### src/rtl/control_decode_buffer.sv
// Buffered MIPS decode stage: decodes fetched words on acceptance and queues the
// decoded control set in a DEPTH-entry FIFO, with a sticky halt and flush.
module control_decode_buffer #(
    parameter int unsigned DEPTH     = 4,
    parameter bit          ATOMIC_EN = 1'b1
) (
    input  logic                       CLK,
    input  logic                       nRST,
    input  logic [31:0]                instruction,
    input  logic                       instr_valid,
    output logic                       instr_ready,
    input  logic                       flush,
    output logic                       out_valid,
    input  logic                       out_ready,
    output logic [3:0]                 ALUop,
    output logic [1:0]                 ALUsrc,
    output logic [1:0]                 RegDest,
    output logic [1:0]                 pcsrc,
    output logic                       WEN,
    output logic                       MemtoReg,
    output logic                       dREN,
    output logic                       dWEN,
    output logic                       datomic,
    output logic                       jal,
    output logic                       extop,
    output logic                       LUI,
    output logic                       BEQ,
    output logic                       branch,
    output logic                       itype,
    output logic                       halt,
    output logic                       illegal,
    output logic [4:0]                 rs,
    output logic [4:0]                 rt,
    output logic [4:0]                 rd,
    output logic [4:0]                 shamt,
    output logic [15:0]                immed,
    output logic [$clog2(DEPTH+1)-1:0] count
);

    localparam int unsigned CW = $clog2(DEPTH + 1);
    localparam int unsigned PW = $clog2(DEPTH);

    typedef enum logic [3:0] {
        ALU_SLL = 4'd0, ALU_SRL = 4'd1, ALU_ADD = 4'd2, ALU_SUB  = 4'd3,
        ALU_AND = 4'd4, ALU_OR  = 4'd5, ALU_XOR = 4'd6, ALU_NOR  = 4'd7,
        ALU_SLT = 4'd8, ALU_SLTU = 4'd9
    } aluop_t;

    typedef struct packed {
        aluop_t      aluop;
        logic [1:0]  alusrc;
        logic [1:0]  regdest;
        logic [1:0]  pcsrc;
        logic        wen, memtoreg, dren, dwen, datomic, jal, extop;
        logic        lui, beq, branch, itype, halt, illegal;
        logic [4:0]  rs, rt, rd, shamt;
        logic [15:0] immed;
    } entry_t;

    localparam logic [5:0] OP_RTYPE = 6'b000000, OP_J    = 6'b000010, OP_JAL   = 6'b000011;
    localparam logic [5:0] OP_BEQ   = 6'b000100, OP_BNE  = 6'b000101, OP_ADDI  = 6'b001000;
    localparam logic [5:0] OP_ADDIU = 6'b001001, OP_SLTI = 6'b001010, OP_SLTIU = 6'b001011;
    localparam logic [5:0] OP_ANDI  = 6'b001100, OP_ORI  = 6'b001101, OP_XORI  = 6'b001110;
    localparam logic [5:0] OP_LUI   = 6'b001111, OP_LW   = 6'b100011, OP_SW    = 6'b101011;
    localparam logic [5:0] OP_LL    = 6'b110000, OP_SC   = 6'b111000, OP_HALT  = 6'b111111;

    localparam logic [5:0] FN_SLL = 6'b000000, FN_SRL  = 6'b000010, FN_JR   = 6'b001000;
    localparam logic [5:0] FN_ADD = 6'b100000, FN_ADDU = 6'b100001, FN_SUB  = 6'b100010;
    localparam logic [5:0] FN_SUBU = 6'b100011, FN_AND = 6'b100100, FN_OR   = 6'b100101;
    localparam logic [5:0] FN_XOR = 6'b100110, FN_NOR  = 6'b100111, FN_SLT  = 6'b101010;
    localparam logic [5:0] FN_SLTU = 6'b101011;

    entry_t          mem_q [DEPTH];
    entry_t          dec_c, head_c;
    logic            legal_c, push_c, pop_c;
    logic [PW-1:0]   wr_ptr_q, wr_ptr_d, rd_ptr_q, rd_ptr_d;
    logic [CW-1:0]   count_q, count_d;
    logic            halted_q, halted_d;

    // Instruction decode; illegal words keep only the raw fields
    always_comb begin
        dec_c   = '0;
        legal_c = 1'b1;
        case (instruction[31:26])
            OP_RTYPE: begin
                dec_c.regdest = 2'd1;
                dec_c.wen     = 1'b1;
                case (instruction[5:0])
                    FN_ADD, FN_ADDU: dec_c.aluop = ALU_ADD;
                    FN_SUB, FN_SUBU: dec_c.aluop = ALU_SUB;
                    FN_AND:  dec_c.aluop = ALU_AND;
                    FN_OR:   dec_c.aluop = ALU_OR;
                    FN_XOR:  dec_c.aluop = ALU_XOR;
                    FN_NOR:  dec_c.aluop = ALU_NOR;
                    FN_SLT:  dec_c.aluop = ALU_SLT;
                    FN_SLTU: dec_c.aluop = ALU_SLTU;
                    FN_SLL: begin dec_c.aluop = ALU_SLL; dec_c.alusrc = 2'd2; end
                    FN_SRL: begin dec_c.aluop = ALU_SRL; dec_c.alusrc = 2'd2; end
                    FN_JR: begin
                        dec_c.regdest = 2'd0;
                        dec_c.wen     = 1'b0;
                        dec_c.pcsrc   = 2'd3;
                    end
                    default: legal_c = 1'b0;
                endcase
            end
            OP_ADDI, OP_ADDIU, OP_SLTI, OP_SLTIU, OP_ANDI, OP_ORI, OP_XORI: begin
                dec_c.alusrc = 2'd1;
                dec_c.wen    = 1'b1;
                dec_c.itype  = 1'b1;
                case (instruction[31:26])
                    OP_ADDI, OP_ADDIU: begin dec_c.aluop = ALU_ADD;  dec_c.extop = 1'b1; end
                    OP_SLTI:           begin dec_c.aluop = ALU_SLT;  dec_c.extop = 1'b1; end
                    OP_SLTIU:          begin dec_c.aluop = ALU_SLTU; dec_c.extop = 1'b1; end
                    OP_ANDI:           dec_c.aluop = ALU_AND;
                    OP_ORI:            dec_c.aluop = ALU_OR;
                    default:           dec_c.aluop = ALU_XOR;
                endcase
            end
            OP_LUI: begin dec_c.lui = 1'b1; dec_c.wen = 1'b1; dec_c.itype = 1'b1; end
            OP_LW, OP_LL: begin
                dec_c.dren     = 1'b1;
                dec_c.memtoreg = 1'b1;
                dec_c.wen      = 1'b1;
                dec_c.aluop    = ALU_ADD;
                dec_c.alusrc   = 2'd1;
                dec_c.extop    = 1'b1;
                dec_c.datomic  = (instruction[31:26] == OP_LL);
                if (instruction[31:26] == OP_LL && !ATOMIC_EN) legal_c = 1'b0;
            end
            OP_SW: begin
                dec_c.dwen   = 1'b1;
                dec_c.aluop  = ALU_ADD;
                dec_c.alusrc = 2'd1;
                dec_c.extop  = 1'b1;
            end
            OP_SC: begin
                dec_c.dwen     = 1'b1;
                dec_c.datomic  = 1'b1;
                dec_c.wen      = 1'b1;
                dec_c.memtoreg = 1'b1;
                if (!ATOMIC_EN) legal_c = 1'b0;
            end
            OP_BEQ, OP_BNE: begin
                dec_c.branch = 1'b1;
                dec_c.beq    = (instruction[31:26] == OP_BEQ);
                dec_c.aluop  = ALU_SUB;
                dec_c.extop  = 1'b1;
                dec_c.pcsrc  = 2'd1;
            end
            OP_J:    dec_c.pcsrc = 2'd2;
            OP_JAL: begin
                dec_c.pcsrc   = 2'd2;
                dec_c.jal     = 1'b1;
                dec_c.wen     = 1'b1;
                dec_c.regdest = 2'd2;
            end
            OP_HALT: dec_c.halt = 1'b1;
            default: legal_c = 1'b0;
        endcase
        if (!legal_c) begin
            dec_c         = '0;
            dec_c.illegal = 1'b1;
        end
        dec_c.rs    = instruction[25:21];
        dec_c.rt    = instruction[20:16];
        dec_c.rd    = instruction[15:11];
        dec_c.shamt = instruction[10:6];
        dec_c.immed = instruction[15:0];
    end

    assign instr_ready = (count_q != CW'(DEPTH)) && !halted_q;
    assign out_valid   = (count_q != '0);
    assign push_c      = instr_valid && instr_ready && !flush;
    assign pop_c       = out_valid && out_ready && !flush;

    // Pointer/count/halt next state; flush discards same-cycle push and pop
    always_comb begin
        wr_ptr_d = wr_ptr_q;
        rd_ptr_d = rd_ptr_q;
        count_d  = count_q;
        halted_d = halted_q || (push_c && dec_c.halt);
        if (flush) begin
            wr_ptr_d = '0;
            rd_ptr_d = '0;
            count_d  = '0;
        end else begin
            if (push_c) wr_ptr_d = wr_ptr_q + PW'(1);
            if (pop_c)  rd_ptr_d = rd_ptr_q + PW'(1);
            count_d = count_q + CW'(push_c) - CW'(pop_c);
        end
    end

    always_ff @(posedge CLK or negedge nRST) begin
        if (!nRST) begin
            wr_ptr_q <= '0;
            rd_ptr_q <= '0;
            count_q  <= '0;
            halted_q <= 1'b0;
        end else begin
            wr_ptr_q <= wr_ptr_d;
            rd_ptr_q <= rd_ptr_d;
            count_q  <= count_d;
            halted_q <= halted_d;
        end
    end

    // Entry storage needs no reset: the head is masked while empty
    always_ff @(posedge CLK) begin
        if (push_c) mem_q[wr_ptr_q] <= dec_c;
    end

    assign head_c   = out_valid ? mem_q[rd_ptr_q] : '0;
    assign ALUop    = head_c.aluop;
    assign ALUsrc   = head_c.alusrc;
    assign RegDest  = head_c.regdest;
    assign pcsrc    = head_c.pcsrc;
    assign WEN      = head_c.wen;
    assign MemtoReg = head_c.memtoreg;
    assign dREN     = head_c.dren;
    assign dWEN     = head_c.dwen;
    assign datomic  = head_c.datomic;
    assign jal      = head_c.jal;
    assign extop    = head_c.extop;
    assign LUI      = head_c.lui;
    assign BEQ      = head_c.beq;
    assign branch   = head_c.branch;
    assign itype    = head_c.itype;
    assign halt     = head_c.halt;
    assign illegal  = head_c.illegal;
    assign rs       = head_c.rs;
    assign rt       = head_c.rt;
    assign rd       = head_c.rd;
    assign shamt    = head_c.shamt;
    assign immed    = head_c.immed;
    assign count    = count_q;

endmodule
### config.mk
export PLATFORM = asap7
export DESIGN_NAME = control_decode_buffer
export DESIGN_NICKNAME = d
export VERILOG_FILES = /design/src/rtl/control_decode_buffer.sv
export SDC_FILE = /design/constraint.sdc
export NUM_CORES = 1
export LEC_CHECK = 0
export BUFFER_PORTS_ARGS = -buffer_cell BUFx3_ASAP7_75t_R
export CAP_MARGIN = 15
export CORE_AREA = 3 3 18.7 18.9
export CORNER = BC
export CTS_CLUSTER_SIZE = 28
export DETAILED_ROUTE_END_ITERATION = 7
export DIE_AREA = 0 0 21.7 21.9
export PLACE_DENSITY = 0.9
export SYNTH_ARGS = -nofsm -noshare
export SYNTH_HDL_FRONTEND = slang
export SYNTH_SLANG_ARGS = --single-unit
### constraint.sdc
# times in ps, capacitances in fF
create_clock -name CLK -period 310 [get_ports CLK]
set_input_delay 46.5 -clock CLK [delete_from_list [all_inputs] [get_ports CLK]]
set_output_delay 46.5 -clock CLK [all_outputs]
set_load 0.5 [all_outputs]
==> impl_metrics.csv, run 1 <==
group,metric,value,unit
outcome,status,"finished clean",
final_layout,multi_input_area,71.30,um2
flow_run,cap_violations,0,
final_layout,final_cell_area,158.8,um2
final_layout,drive_gt1_share,39.39,%
route,drtAntennaViolNets,0,
synthesis,ys_seq_elements,200,
worst_setup_path,crit_path_frequent_cell,"BUFx3",
worst_setup_path,crit_cells,5,
worst_setup_path,critPathTopFamily,"compound AO/OA/AOI/OAI gates",
route,wl_m3,1401,um
worst_setup_path,r2r_cells,8,
route,routed.top_layer,"M5",
global_route,grt_max_degree,157,
route,drc,0,
clocking,path_clk_slew,15,ps
synthesis,yosysWarnings,1,
worst_setup_path,endpoint_kind,"output pin",
clocking,cts.sinks,200,
worst_setup_path,path_class,"flop to output pin",
power_and_ir_drop,pwr-share-comb,38.6,%
route,drtIter0Drc,207,
synthesis,yosysSeqAreaShare,40.84,%
clocking,cts_max_path_buffers,2,
power_and_ir_drop,p_per_area,28220,mW/mm2
clocking,clock_latency,64,ps
power_and_ir_drop,peakVddDrop,9232,uV
sta,fmax,3.259,GHz
route,routed_wl,2926,um
worst_setup_path,critPathArrivalTime,260,ps
route,via_per_inst,7.361,
worst_setup_path,critical_path.slowest_cell,"DFFASRHQNx1",
final_layout,final_nets,1264,
route,m4_length,347,um
synthesis,synth.avg_cell_area,0.1252,um2
global_route,gr-usage-all-layers,7.244,%
synthesis,syn_area,144.5,um2
worst_hold_path,hold_path.class,"input pin to flop",
worst_setup_path,rrSetupSlack,49,ps
route,drtPass1Iterations,4,
worst_hold_path,min_from,"instruction[5]",
worst_setup_path,cp_num_buf_inv,3,
floorplan,core,245.2,um2
worst_setup_path,startpoint,"rd_ptr_q[0]",
route,vias,9974,
placed_design,place_hpwl,1905,um
final_layout,fillers,1184,
synthesis,synthCells,1154,
route,wire_per_inst,2.159,um
floorplan,start_util,58.93,%
sta,max_slew_margin,64.89,%
sta,final-setup-viol-count,0,
global_route,grt_overflow_total,0,
sta,fin_crit_sh,98.98,%
placed_design,gp_congestion,0.5539,
final_layout,register_area,59.02,um2
global_route,grt_pass1_vias,9027,
power_and_ir_drop,leakage,105.9,nW
worst_setup_path,reg2reg_to,"count[2]",
worst_hold_path,min_path_cells,2,
clocking,cts_tree,"built",
worst_setup_path,endpoint,"ALUop[1]",
power_and_ir_drop,seq_power_share,42.8,%
power_and_ir_drop,p_clk_share,18.6,%
floorplan,die_w,21.70,um
final_layout,syn2layout_area_growth,9.857,%
sta,fin_worst_skew,5.133,ps
worst_setup_path,critPathMaxFanout,78,
sta,fin_crit,306.9,ps
synthesis,ys_types,34,
global_route,grt_first_pass_wirelength,4554,um
placed_design,place_area,150.2,um2
worst_setup_path,worstSetupStartpointType,"flop",
route,wl_m2,1059,um
floorplan,die_h,21.90,um
final_layout,finalNonFillerCells,1355,
sta,tightest_slew,112.4,ps
sta,timing.hold.ws,4.738,ps
power_and_ir_drop,sw_frac_of_total,30.19,%
placed_design,portBuffers,100,
power_and_ir_drop,p_switching,1.353,mW
sta,rsz0062_at_grt,"false",
worst_setup_path,crit_path_cell_trace,"BUFx3 -> BUFx16f -> OA211x2 -> OA21x2 -> BUFx3",
worst_setup_path,cp.required,264,ps
sta,finalSetupTns,0,ps
final_layout,diodes,0,
power_and_ir_drop,p_int,3.127,mW
sta,report.final.hold_viol_count,0,
clocking,cts-buffers-inserted,17,
worst_setup_path,cpPeakStageDelay,54,ps
clocking,cts.htree.levels,4,
floorplan,pin_count,101,
sta,slew_violations,0,
floorplan,die-area,475.2,um2
floorplan,num_rows,58,
worst_setup_path,crit-reg2reg-launch,"count[0]",
placed_design,placed_cells,1293,
clocking,clock-root-buffer,"BUFx4",
==> logic make-up (layout without fill, tap and decap cells) <==
group	count (synthesis)	in the layout	synth area share (%)
AOI/OAI and AO/OA	364	364	26.04
and+or+nand+nor	364	364	22.43
buffers and inverters	218	296	9.857
DFF	200	200	40.84
xor gates and xnor gates	6	6	0.6659
adders and majority gates	1	1	0.1412
other	1	8	0.03027
==> cells in the mapped netlist <==
| library cell | number | area share, % |
|---|---|---|
| DFFHQNx1 | 192 | 39 |
| AO21x1 | 158 | 9.6 |
| NAND2x1 | 125 | 7.6 |
| INVx1 | 114 | 3.5 |
| OA211x2 | 104 | 8.4 |
| AND2x2 | 94 | 5.7 |
| NOR2x1 | 91 | 5.5 |
| OA21x2 | 78 | 5.5 |
| BUFx2 | 72 | 3.6 |
| AND3x1 | 19 | 1.2 |
| BUFx6f | 18 | 1.8 |
| OR2x2 | 10 | 0.61 |
| OR4x1 | 9 | 0.64 |
| DFFASRHQNx1 | 8 | 2.1 |
| BUFx3 | 7 | 0.42 |
| AND4x1 | 6 | 0.42 |
| AOI21x1 | 6 | 0.48 |
| BUFx4f | 6 | 0.48 |
| OAI21x1 | 5 | 0.40 |
| OR3x1 | 5 | 0.30 |
| XNOR2x2 | 5 | 0.55 |
| AO31x2 | 4 | 0.65 |
| OA31x2 | 4 | 0.61 |
| AO32x1 | 3 | 0.24 |
| OR5x1 | 2 | 0.16 |
| AND5x1 | 1 | 0.081 |
| AO22x1 | 1 | 0.091 |
| FAx1 | 1 | 0.14 |
| INVx3 | 1 | 0.050 |
| NAND2x2 | 1 | 0.10 |
| NAND3x2 | 1 | 0.20 |
| OA33x2 | 1 | 0.10 |
| TIEHIx1 | 1 | 0.030 |
| XOR2x2 | 1 | 0.11 |
==> through the flow <==
stage / util [%] / total power, mW / setup WS (ps)
2_1_floorplan: - / 3.348 / 70.09
3_3_place_gp: 61.23 / 3.632 / 57.57
3_5_place_dp: 61.23 / 3.660 / 53.10
4_1_cts: 64.46 / 4.482 / 16.71
5_1_grt: 64.74 / 4.625 / 2.433
6_report: 64.74 / 4.480 / 3.147
==> area by class of cell <==
cell class | instances | area share (%)
sequential | 200 | 37.18
clock buffer | 24 | 3.031
timing repair buffer | 149 | 8.541
tap | 116 | 2.131
clock inverter | 8 | 0.8082
tie | 8 | 0.2204
inverter | 115 | 3.187
multi-input combinational | 735 | 44.91
==> power groups by stage <==
stage               Combinational [mW]  Clock [mW]  Sequential, mW
floorplan                         1.43           0            1.92
global placement                  1.69           0            1.94
detailed placement                1.71           0            1.95
CTS                               1.73       0.837            1.92
global route                      1.82       0.868            1.94
finish                            1.73       0.834            1.92
==> state kept, by name, summed over array words and instances, names as in the netlist <==
name      cells
halted_q      1
wr_ptr_q      2
count         3
rd_ptr_q      2
mem_q       192
==> routing by layer <==
| layer | GRT usage (%) | vias up |
|---|---|---|
| M4 | 2.638 | 108 |
| M1 | - | 3937 |
| M2 | 15.85 | 5321 |
| M5 | 2.267 | 0 |
| M7 | 0 | - |
| M3 | 14.48 | 608 |
| M6 | 0 | 0 |
==> worst reg2reg max path: stages, from the launching register on <==
cell and delay (ps):
DFFASRHQNx1 66, NAND2x2 13, OAI21x1 25, XNOR2x2 34
OR3x1 27, FAx1 20, XNOR2x2 29, XNOR2x2 20
AND2x2 14
==> worst min path at each step <==
| stage | end | slack, ps |
|---|---|---|
| 2_1_floorplan | count[0] | 30 |
| 3_3_place_gp | mem_q[2][54] | 37 |
| 3_5_place_dp | mem_q[2][49] | 38 |
| 4_1_cts | mem_q[0][4] | 0.6 |
| 5_1_grt | mem_q[0][1] | 0.8 |
| 6_report | mem_q[2][5] | 5 |
==> placed cells by master, fill, tap and decap left out, types with 29 or more instances in the layout <==
master and instances:
INVx1 114, AND2x2 94, OA21x2 78, DFFHQNx1 192, NAND2x1 124, OA211x2 104, BUFx3 113, NOR2x1 91
BUFx2 29, AO21x1 158
==> what timing repair did <==
item | 4_1_cts | 5_1_grt
resized for setup | 0 | 1
hold buffers | 25 | 3
setup buffers | 0 | 1
hold endpoints to repair | 52 | 6
endpoints found under the setup margin | 0 | 41
(Power assumes the default switching activity.)
==> inputs of run 2 (changes only) <==
--- a/config.mk
+++ b/config.mk
@@ -7,12 +7,13 @@
 export LEC_CHECK = 0
 export BUFFER_PORTS_ARGS = -buffer_cell BUFx3_ASAP7_75t_R
 export CAP_MARGIN = 15
-export CORE_AREA = 3 3 18.7 18.9
+export CORE_AREA = 3 3 23.5 23.7
 export CORNER = BC
 export CTS_CLUSTER_SIZE = 28
 export DETAILED_ROUTE_END_ITERATION = 7
-export DIE_AREA = 0 0 21.7 21.9
-export PLACE_DENSITY = 0.9
+export DIE_AREA = 0 0 26.5 26.7
+export PLACE_DENSITY = 0.62
+export SETUP_SLACK_MARGIN = 50.0
 export SYNTH_ARGS = -nofsm -noshare
 export SYNTH_HDL_FRONTEND = slang
 export SYNTH_SLANG_ARGS = --single-unit
==> run 2 against run 1 <==
Critical path depth unchanged. Hold slack better by 0.13 ps. Via count decreased by 0.20%. Count of clock-buffer cells in the layout fell by 2. Sequential cell count unchanged. Clock power increased by 5.0%. Non-clock buffer count rose by 24. Register-to-register slack improved by 8 ps. Critical path type unchanged. Largest power group unchanged.
==> impl_metrics.csv, run 2 (synthesis gave the netlist of run 1 again) <==
group,metric,value,unit
power_and_ir_drop,peakVddDrop,7001,uV
clocking,cts_tree,"built",
clocking,clock_latency,66,ps
worst_setup_path,crit_path_cell_trace,"BUFx3 -> BUFx12f -> OA211x2 -> OA21x2 -> BUFx3",
route,wire_per_inst,2.389,um
sta,max_slew_margin,66.56,%
sta,report.final.hold_viol_count,0,
global_route,grt_pass1_vias,8924,
placed_design,portBuffers,100,
floorplan,pin_count,101,
placed_design,place_hpwl,2092,um
final_layout,finalNonFillerCells,1413,
global_route,gr-usage-all-layers,5.570,%
outcome,status,"finished clean",
clocking,cts_max_path_buffers,2,
route,via_per_inst,7.045,
route,drc,0,
floorplan,start_util,34.87,%
clocking,cts.sinks,200,
sta,fin_crit_sh,89.91,%
sta,final-setup-viol-count,0,
route,drtPass1Iterations,4,
floorplan,die-area,707.6,um2
clocking,cts.htree.levels,4,
global_route,grt_first_pass_wirelength,4984,um
placed_design,placed_cells,1331,
floorplan,core,414.4,um2
route,drtIter0Drc,255,
clocking,cts-buffers-inserted,17,
final_layout,final_common_cell,"DFFHQNx1",
power_and_ir_drop,leakage,112.3,nW
worst_setup_path,cpPeakStageDelay,52,ps
floorplan,die_w,26.50,um
sta,fin_crit,278.7,ps
route,drtAntennaViolNets,0,
worst_setup_path,crit_path_frequent_cell,"BUFx3",
final_layout,regMostFlops,"mem_q",
final_layout,drive_gt1_share,40.78,%
floorplan,num_rows,75,
worst_hold_path,hold_path.class,"input pin to flop",
final_layout,layout_common_cells,"192 x DFFHQNx1, 158 x AO21x1, 122 x NAND2x1",
route,routed_wl,3375,um
clocking,clock-root-buffer,"BUFx4",
worst_setup_path,worstSetupStartpointType,"flop",
sta,fin_worst_skew,4.970,ps
final_layout,final_nets,1288,
worst_setup_path,critPathMaxFanout,25,
clocking,path_clk_slew,17,ps
final_layout,syn2layout_area_growth,13.47,%
placed_design,dp_slack,53.50,ps
worst_setup_path,critPathArrivalTime,232,ps
global_route,grt_max_degree,53,
sta,rsz0062_at_grt,"true",
worst_setup_path,endpoint_kind,"output pin",
sta,slew_violations,0,
worst_setup_path,critical_path.slowest_cell,"DFFASRHQNx1",
flow_run,cap_violations,0,
sta,setup_ws,31.28,ps
worst_setup_path,path_class,"flop to output pin",
worst_setup_path,cp.required,264,ps
floorplan,die_h,26.70,um
power_and_ir_drop,p_per_area,28080,mW/mm2
sta,fmax,3.588,GHz
sta,tightest_slew,107.0,ps
sta,finalSetupTns,0,ps
global_route,grt_overflow_total,0,
final_layout,diodes,0,
placed_design,gp_congestion,0.5235,
route,vias,9954,
final_layout,largest_reg_flops,192,
[run 2: what timing repair did]
item,CTS,global route
pin swaps,1,9
setup endpoints to repair,60,60
cloned,5,4
setup buffers,7,4
hold buffers,30,0
hold endpoints to repair,61,0
gates resized for setup,33,10
[run 2: worst paths after layout]
| check | slack (ps) | to | start | cells past startpoint |
|---|---|---|---|---|
| min | 5 | mem_q[0][27] | instruction[17] | 3 |
| min reg2reg | 38 | mem_q[2][49] | mem_q[2][49] | 1 |
| max reg2reg | 57 | count[2] | count[0] | 9 |
| max | 31 | branch | rd_ptr_q[1] | 5 |
| max in group asynchronous | 283 | rd_ptr_q[1] | nRST | 4 |
| min in group asynchronous | 9 | count[2] | nRST | 4 |
[run 2: report_power, final]
part	leakage (nW)	switching (mW)	internal (mW)
clock	5.59	0.406	0.470
combinational	75.9	0.752	1.07
sequential	30.8	0.245	1.66
total	112	1.40	3.20
[run 2: layout make-up]
type / instances / area [um2]
fillers: 2031 / 250.5
clock buffers: 22 / 4.826
flip-flops and latches: 200 / 59.02
tie cells: 8 / 0.3499
repair buffers: 173 / 17.15
clock inverters: 10 / 1.764
multi-input cells: 735 / 71.41
inverters: 115 / 5.088
well taps: 150 / 4.374
[run 2: per-layer routing]
layer	up-vias	routed length, um	share of wire, %	GRT usage [%]
M4	81	276	8.2	2.006
M2	5481	1405	42	12.75
M1	3985	-	-	-
M6	0	0	0	0
M7	-	0	0	0
M5	0	139	4.1	1.944
M3	407	1553	46	10.48
[run 2: critical path: cells and delay by family, from the launching register on]
kind	cells	cell delay, ps
buffers and inverters	3	47
flip-flops	1	52
AO/OA/AOI/OAI	2	56
[run 2: through the flow]
stage	cell area, um2	hold slack [ps]	total power [mW]	utilization [%]
final	164.0	4.866	4.604	39.57
after global routing	164.0	0.9705	4.769	39.57
after CTS	162.6	1.408	4.610	39.22
after detailed placement	151.4	37.61	3.666	36.54
after global placement	151.4	37.43	3.658	36.54
after floorplan	144.8	29.60	3.348	-
==> inputs of run 3 (changes only) <==
--- a/config.mk
+++ b/config.mk
@@ -7,11 +7,11 @@
 export LEC_CHECK = 0
 export BUFFER_PORTS_ARGS = -buffer_cell BUFx3_ASAP7_75t_R
 export CAP_MARGIN = 15
-export CORE_AREA = 3 3 23.5 23.7
+export CORE_AREA = 2 2 22.5 22.7
 export CORNER = BC
 export CTS_CLUSTER_SIZE = 28
 export DETAILED_ROUTE_END_ITERATION = 7
-export DIE_AREA = 0 0 26.5 26.7
+export DIE_AREA = 0 0 24.5 24.7
 export PLACE_DENSITY = 0.62
 export SETUP_SLACK_MARGIN = 50.0
 export SYNTH_ARGS = -nofsm -noshare
==> constraint.sdc (replaced) <==
# times in ps, capacitances in fF
create_clock -name CLK -period 310 [get_ports CLK]
set_input_delay 31 -clock CLK [delete_from_list [all_inputs] [get_ports CLK]]
set_output_delay 31 -clock CLK [all_outputs]
set_load 0.5 [all_outputs]
==> run 3 against run 2 <==
Utilization is 0.25 points higher. Worst setup slack gained 17 ps. Global-route usage rose by 0.86 points. Sequential cell count unchanged. Critical endpoint is now immed[0]. Largest cell class unchanged.
==> impl_metrics.csv, run 3 (synthesis gave the netlist of run 1 again) <==
group,metric,value,unit
power_and_ir_drop,design_power_total,4.672,mW
sta,report.final.hold_viol_count,0,
worst_setup_path,reg2reg_to,"count[2]",
route,via_per_inst,7.041,
global_route,grt_pass1_vias,9111,
sta,final-setup-viol-count,0,
floorplan,die-area,605.2,um2
worst_setup_path,worstSetupStartpointType,"flop",
worst_hold_path,hold_path.class,"input pin to flop",
route,drtPass1Iterations,4,
route,drc,0,
final_layout,fillers,2038,
sta,rsz0062_at_grt,"true",
floorplan,core,418.9,um2
floorplan,start_util,34.50,%
flow_run,cap_violations,0,
final_layout,diodes,0,
final_layout,multi_input_area,71.31,um2
placed_design,portBuffers,100,
worst_setup_path,crit_path_cell_trace,"BUFx3 -> BUFx6f -> BUFx10 -> NAND2x1 -> OA211x2 -> OA21x2 -> BUFx3",
global_route,grt_first_pass_wirelength,4993,um
worst_setup_path,critPathArrivalTime,231,ps
worst_setup_path,critPathTopFamily,"buffers and inverters",
route,wire_per_inst,2.286,um
worst_setup_path,critical_path.slowest_cell,"DFFASRHQNx1",
sta,max_slew_margin,64.20,%
worst_setup_path,r2r_cells,9,
final_layout,largest_reg_flops,192,
placed_design,gp_congestion,0.5577,
worst_setup_path,cpPeakStageDelay,46,ps
clocking,cts_max_path_buffers,2,
route,drtIter0Drc,233,
final_layout,layout_common_cells,"192 x DFFHQNx1, 158 x AO21x1, 124 x NAND2x1",
final_layout,finalNonFillerCells,1451,
global_route,gr-usage-all-layers,6.434,%
placed_design,placed_cells,1331,
route,routed_wl,3317,um
worst_setup_path,crit-reg2reg-launch,"count[1]",
placed_design,place_area,151.2,um2
power_and_ir_drop,peakVddDrop,6421,uV
clocking,cts-buffers-inserted,17,
clocking,path_clk_slew,15,ps
route,vias,10220,
worst_setup_path,endpoint_kind,"output pin",
worst_setup_path,path_class,"flop to output pin",
clocking,cts.sinks,200,
floorplan,num_rows,76,
floorplan,pin_count,101,
sta,fmax,3.818,GHz
sta,fin_crit_sh,84.50,%
sta,finalSetupTns,0,ps
final_layout,final_nets,1324,
global_route,grt_overflow_total,0,
sta,fin_crit,262.0,ps
global_route,grt_max_degree,51,
clocking,clock_latency,65,ps
worst_setup_path,endpoint,"immed[0]",
route,drtAntennaViolNets,0,
sta,slew_violations,0,
worst_setup_path,crit_path_frequent_cell,"BUFx3",
sta,timing.hold.ws,3.971,ps
final_layout,drive_gt1_share,42.26,%
final_layout,syn2layout_area_growth,15.41,%
worst_setup_path,startpoint,"rd_ptr_q[0]",
final_layout,register_area,59.02,um2
placed_design,place_hpwl,1962,um
worst_setup_path,rrSetupSlack,57,ps
worst_setup_path,cp_num_buf_inv,4,
worst_setup_path,cp.required,279,ps
clocking,cts_tree,"built",
sta,tightest_slew,114.6,ps
power_and_ir_drop,p_per_area,28010,mW/mm2
final_layout,final_common_cell,"DFFHQNx1",
sta,fin_worst_skew,3.898,ps
final_layout,final_cell_area,166.8,um2
outcome,status,"finished clean",
power_and_ir_drop,leakage,113.8,nW
clocking,clock-root-buffer,"BUFx4",
floorplan,die_h,24.70,um
floorplan,die_w,24.50,um
clocking,cts.htree.levels,4,
worst_setup_path,crit_cells,7,
final_layout,regMostFlops,"mem_q",
worst_setup_path,critPathMaxFanout,7,
[run 3: changes by cell type in the layout (fill, tap and decap cells not counted), moves of 2 or more]
cell | previous run | this run
BUFx2 | 30 | 72
BUFx4f | 3 | 1
INVx5 | 5 | 2
NAND2x2 | 4 | 2
BUFx8 | 4 | 0
BUFx10 | 17 | 21
BUFx3 | 119 | 113
NAND2x1 | 122 | 124
[run 3: metal layers]
metal	track usage, %	wire [um]	part of all wire [%]
M2	15.19	1395	42
M3	12.63	1571	47
M4	2.196	282	8.5
M5	1.323	68	2.1
M6	0	0	0
M7	0	0	0
[run 3: area by class of cell]
type	count	share of cell area (%)
clock buffers	23	3.226
multi-input cells	735	42.76
repair buffers	209	11.86
well taps	152	2.658
flip-flops and latches	200	35.39
clock inverters	9	0.8655
inverters	115	3.033
tie cells	8	0.2098
[run 3: tightest hold or removal path: cells and delay by family]
family          cells  cell delay [ps]
compound gates      1               12
buf+inv             2               23
simple gates        1               14
[run 3: repair_timing]
action / in CTS / in global routing
hold buffers: 64 / 8
gates resized for setup: 28 / 21
setup endpoints to repair: 61 / 82
hold endpoints to repair: 119 / 11
pin swaps: 2 / 7
setup buffers: 8 / 1
cloned: 2 / 5
[run 3: worst min path at each step]
| stage | from | endpoint | slack [ps] | cells past startpoint |
|---|---|---|---|---|
| floorplan | nRST | count[0] | 14 | 0 |
| global placement | nRST | count[1] | 34 | 1 |
| detailed placement | nRST | count[0] | 34 | 1 |
| CTS | instruction[9] | mem_q[3][19] | 0.1 | 4 |
| global route | instruction[26] | mem_q[0][40] | 0.06 | 3 |
| finish | instruction[8] | mem_q[1][18] | 4 | 4 |
[run 3: power breakdown]
part           switching (mW)  internal [mW]
clock network           0.407          0.524
logic                   0.755           1.08
registers               0.243           1.66
total                    1.40           3.27
[run 3: per-stage QoR]
stage,util [%],setup WS (ps)
6_report,39.82,48.05
5_1_grt,39.82,39.11
4_1_cts,39.28,48.61
3_5_place_dp,36.09,53.35
3_3_place_gp,36.09,55.98
2_1_floorplan,-,70.09
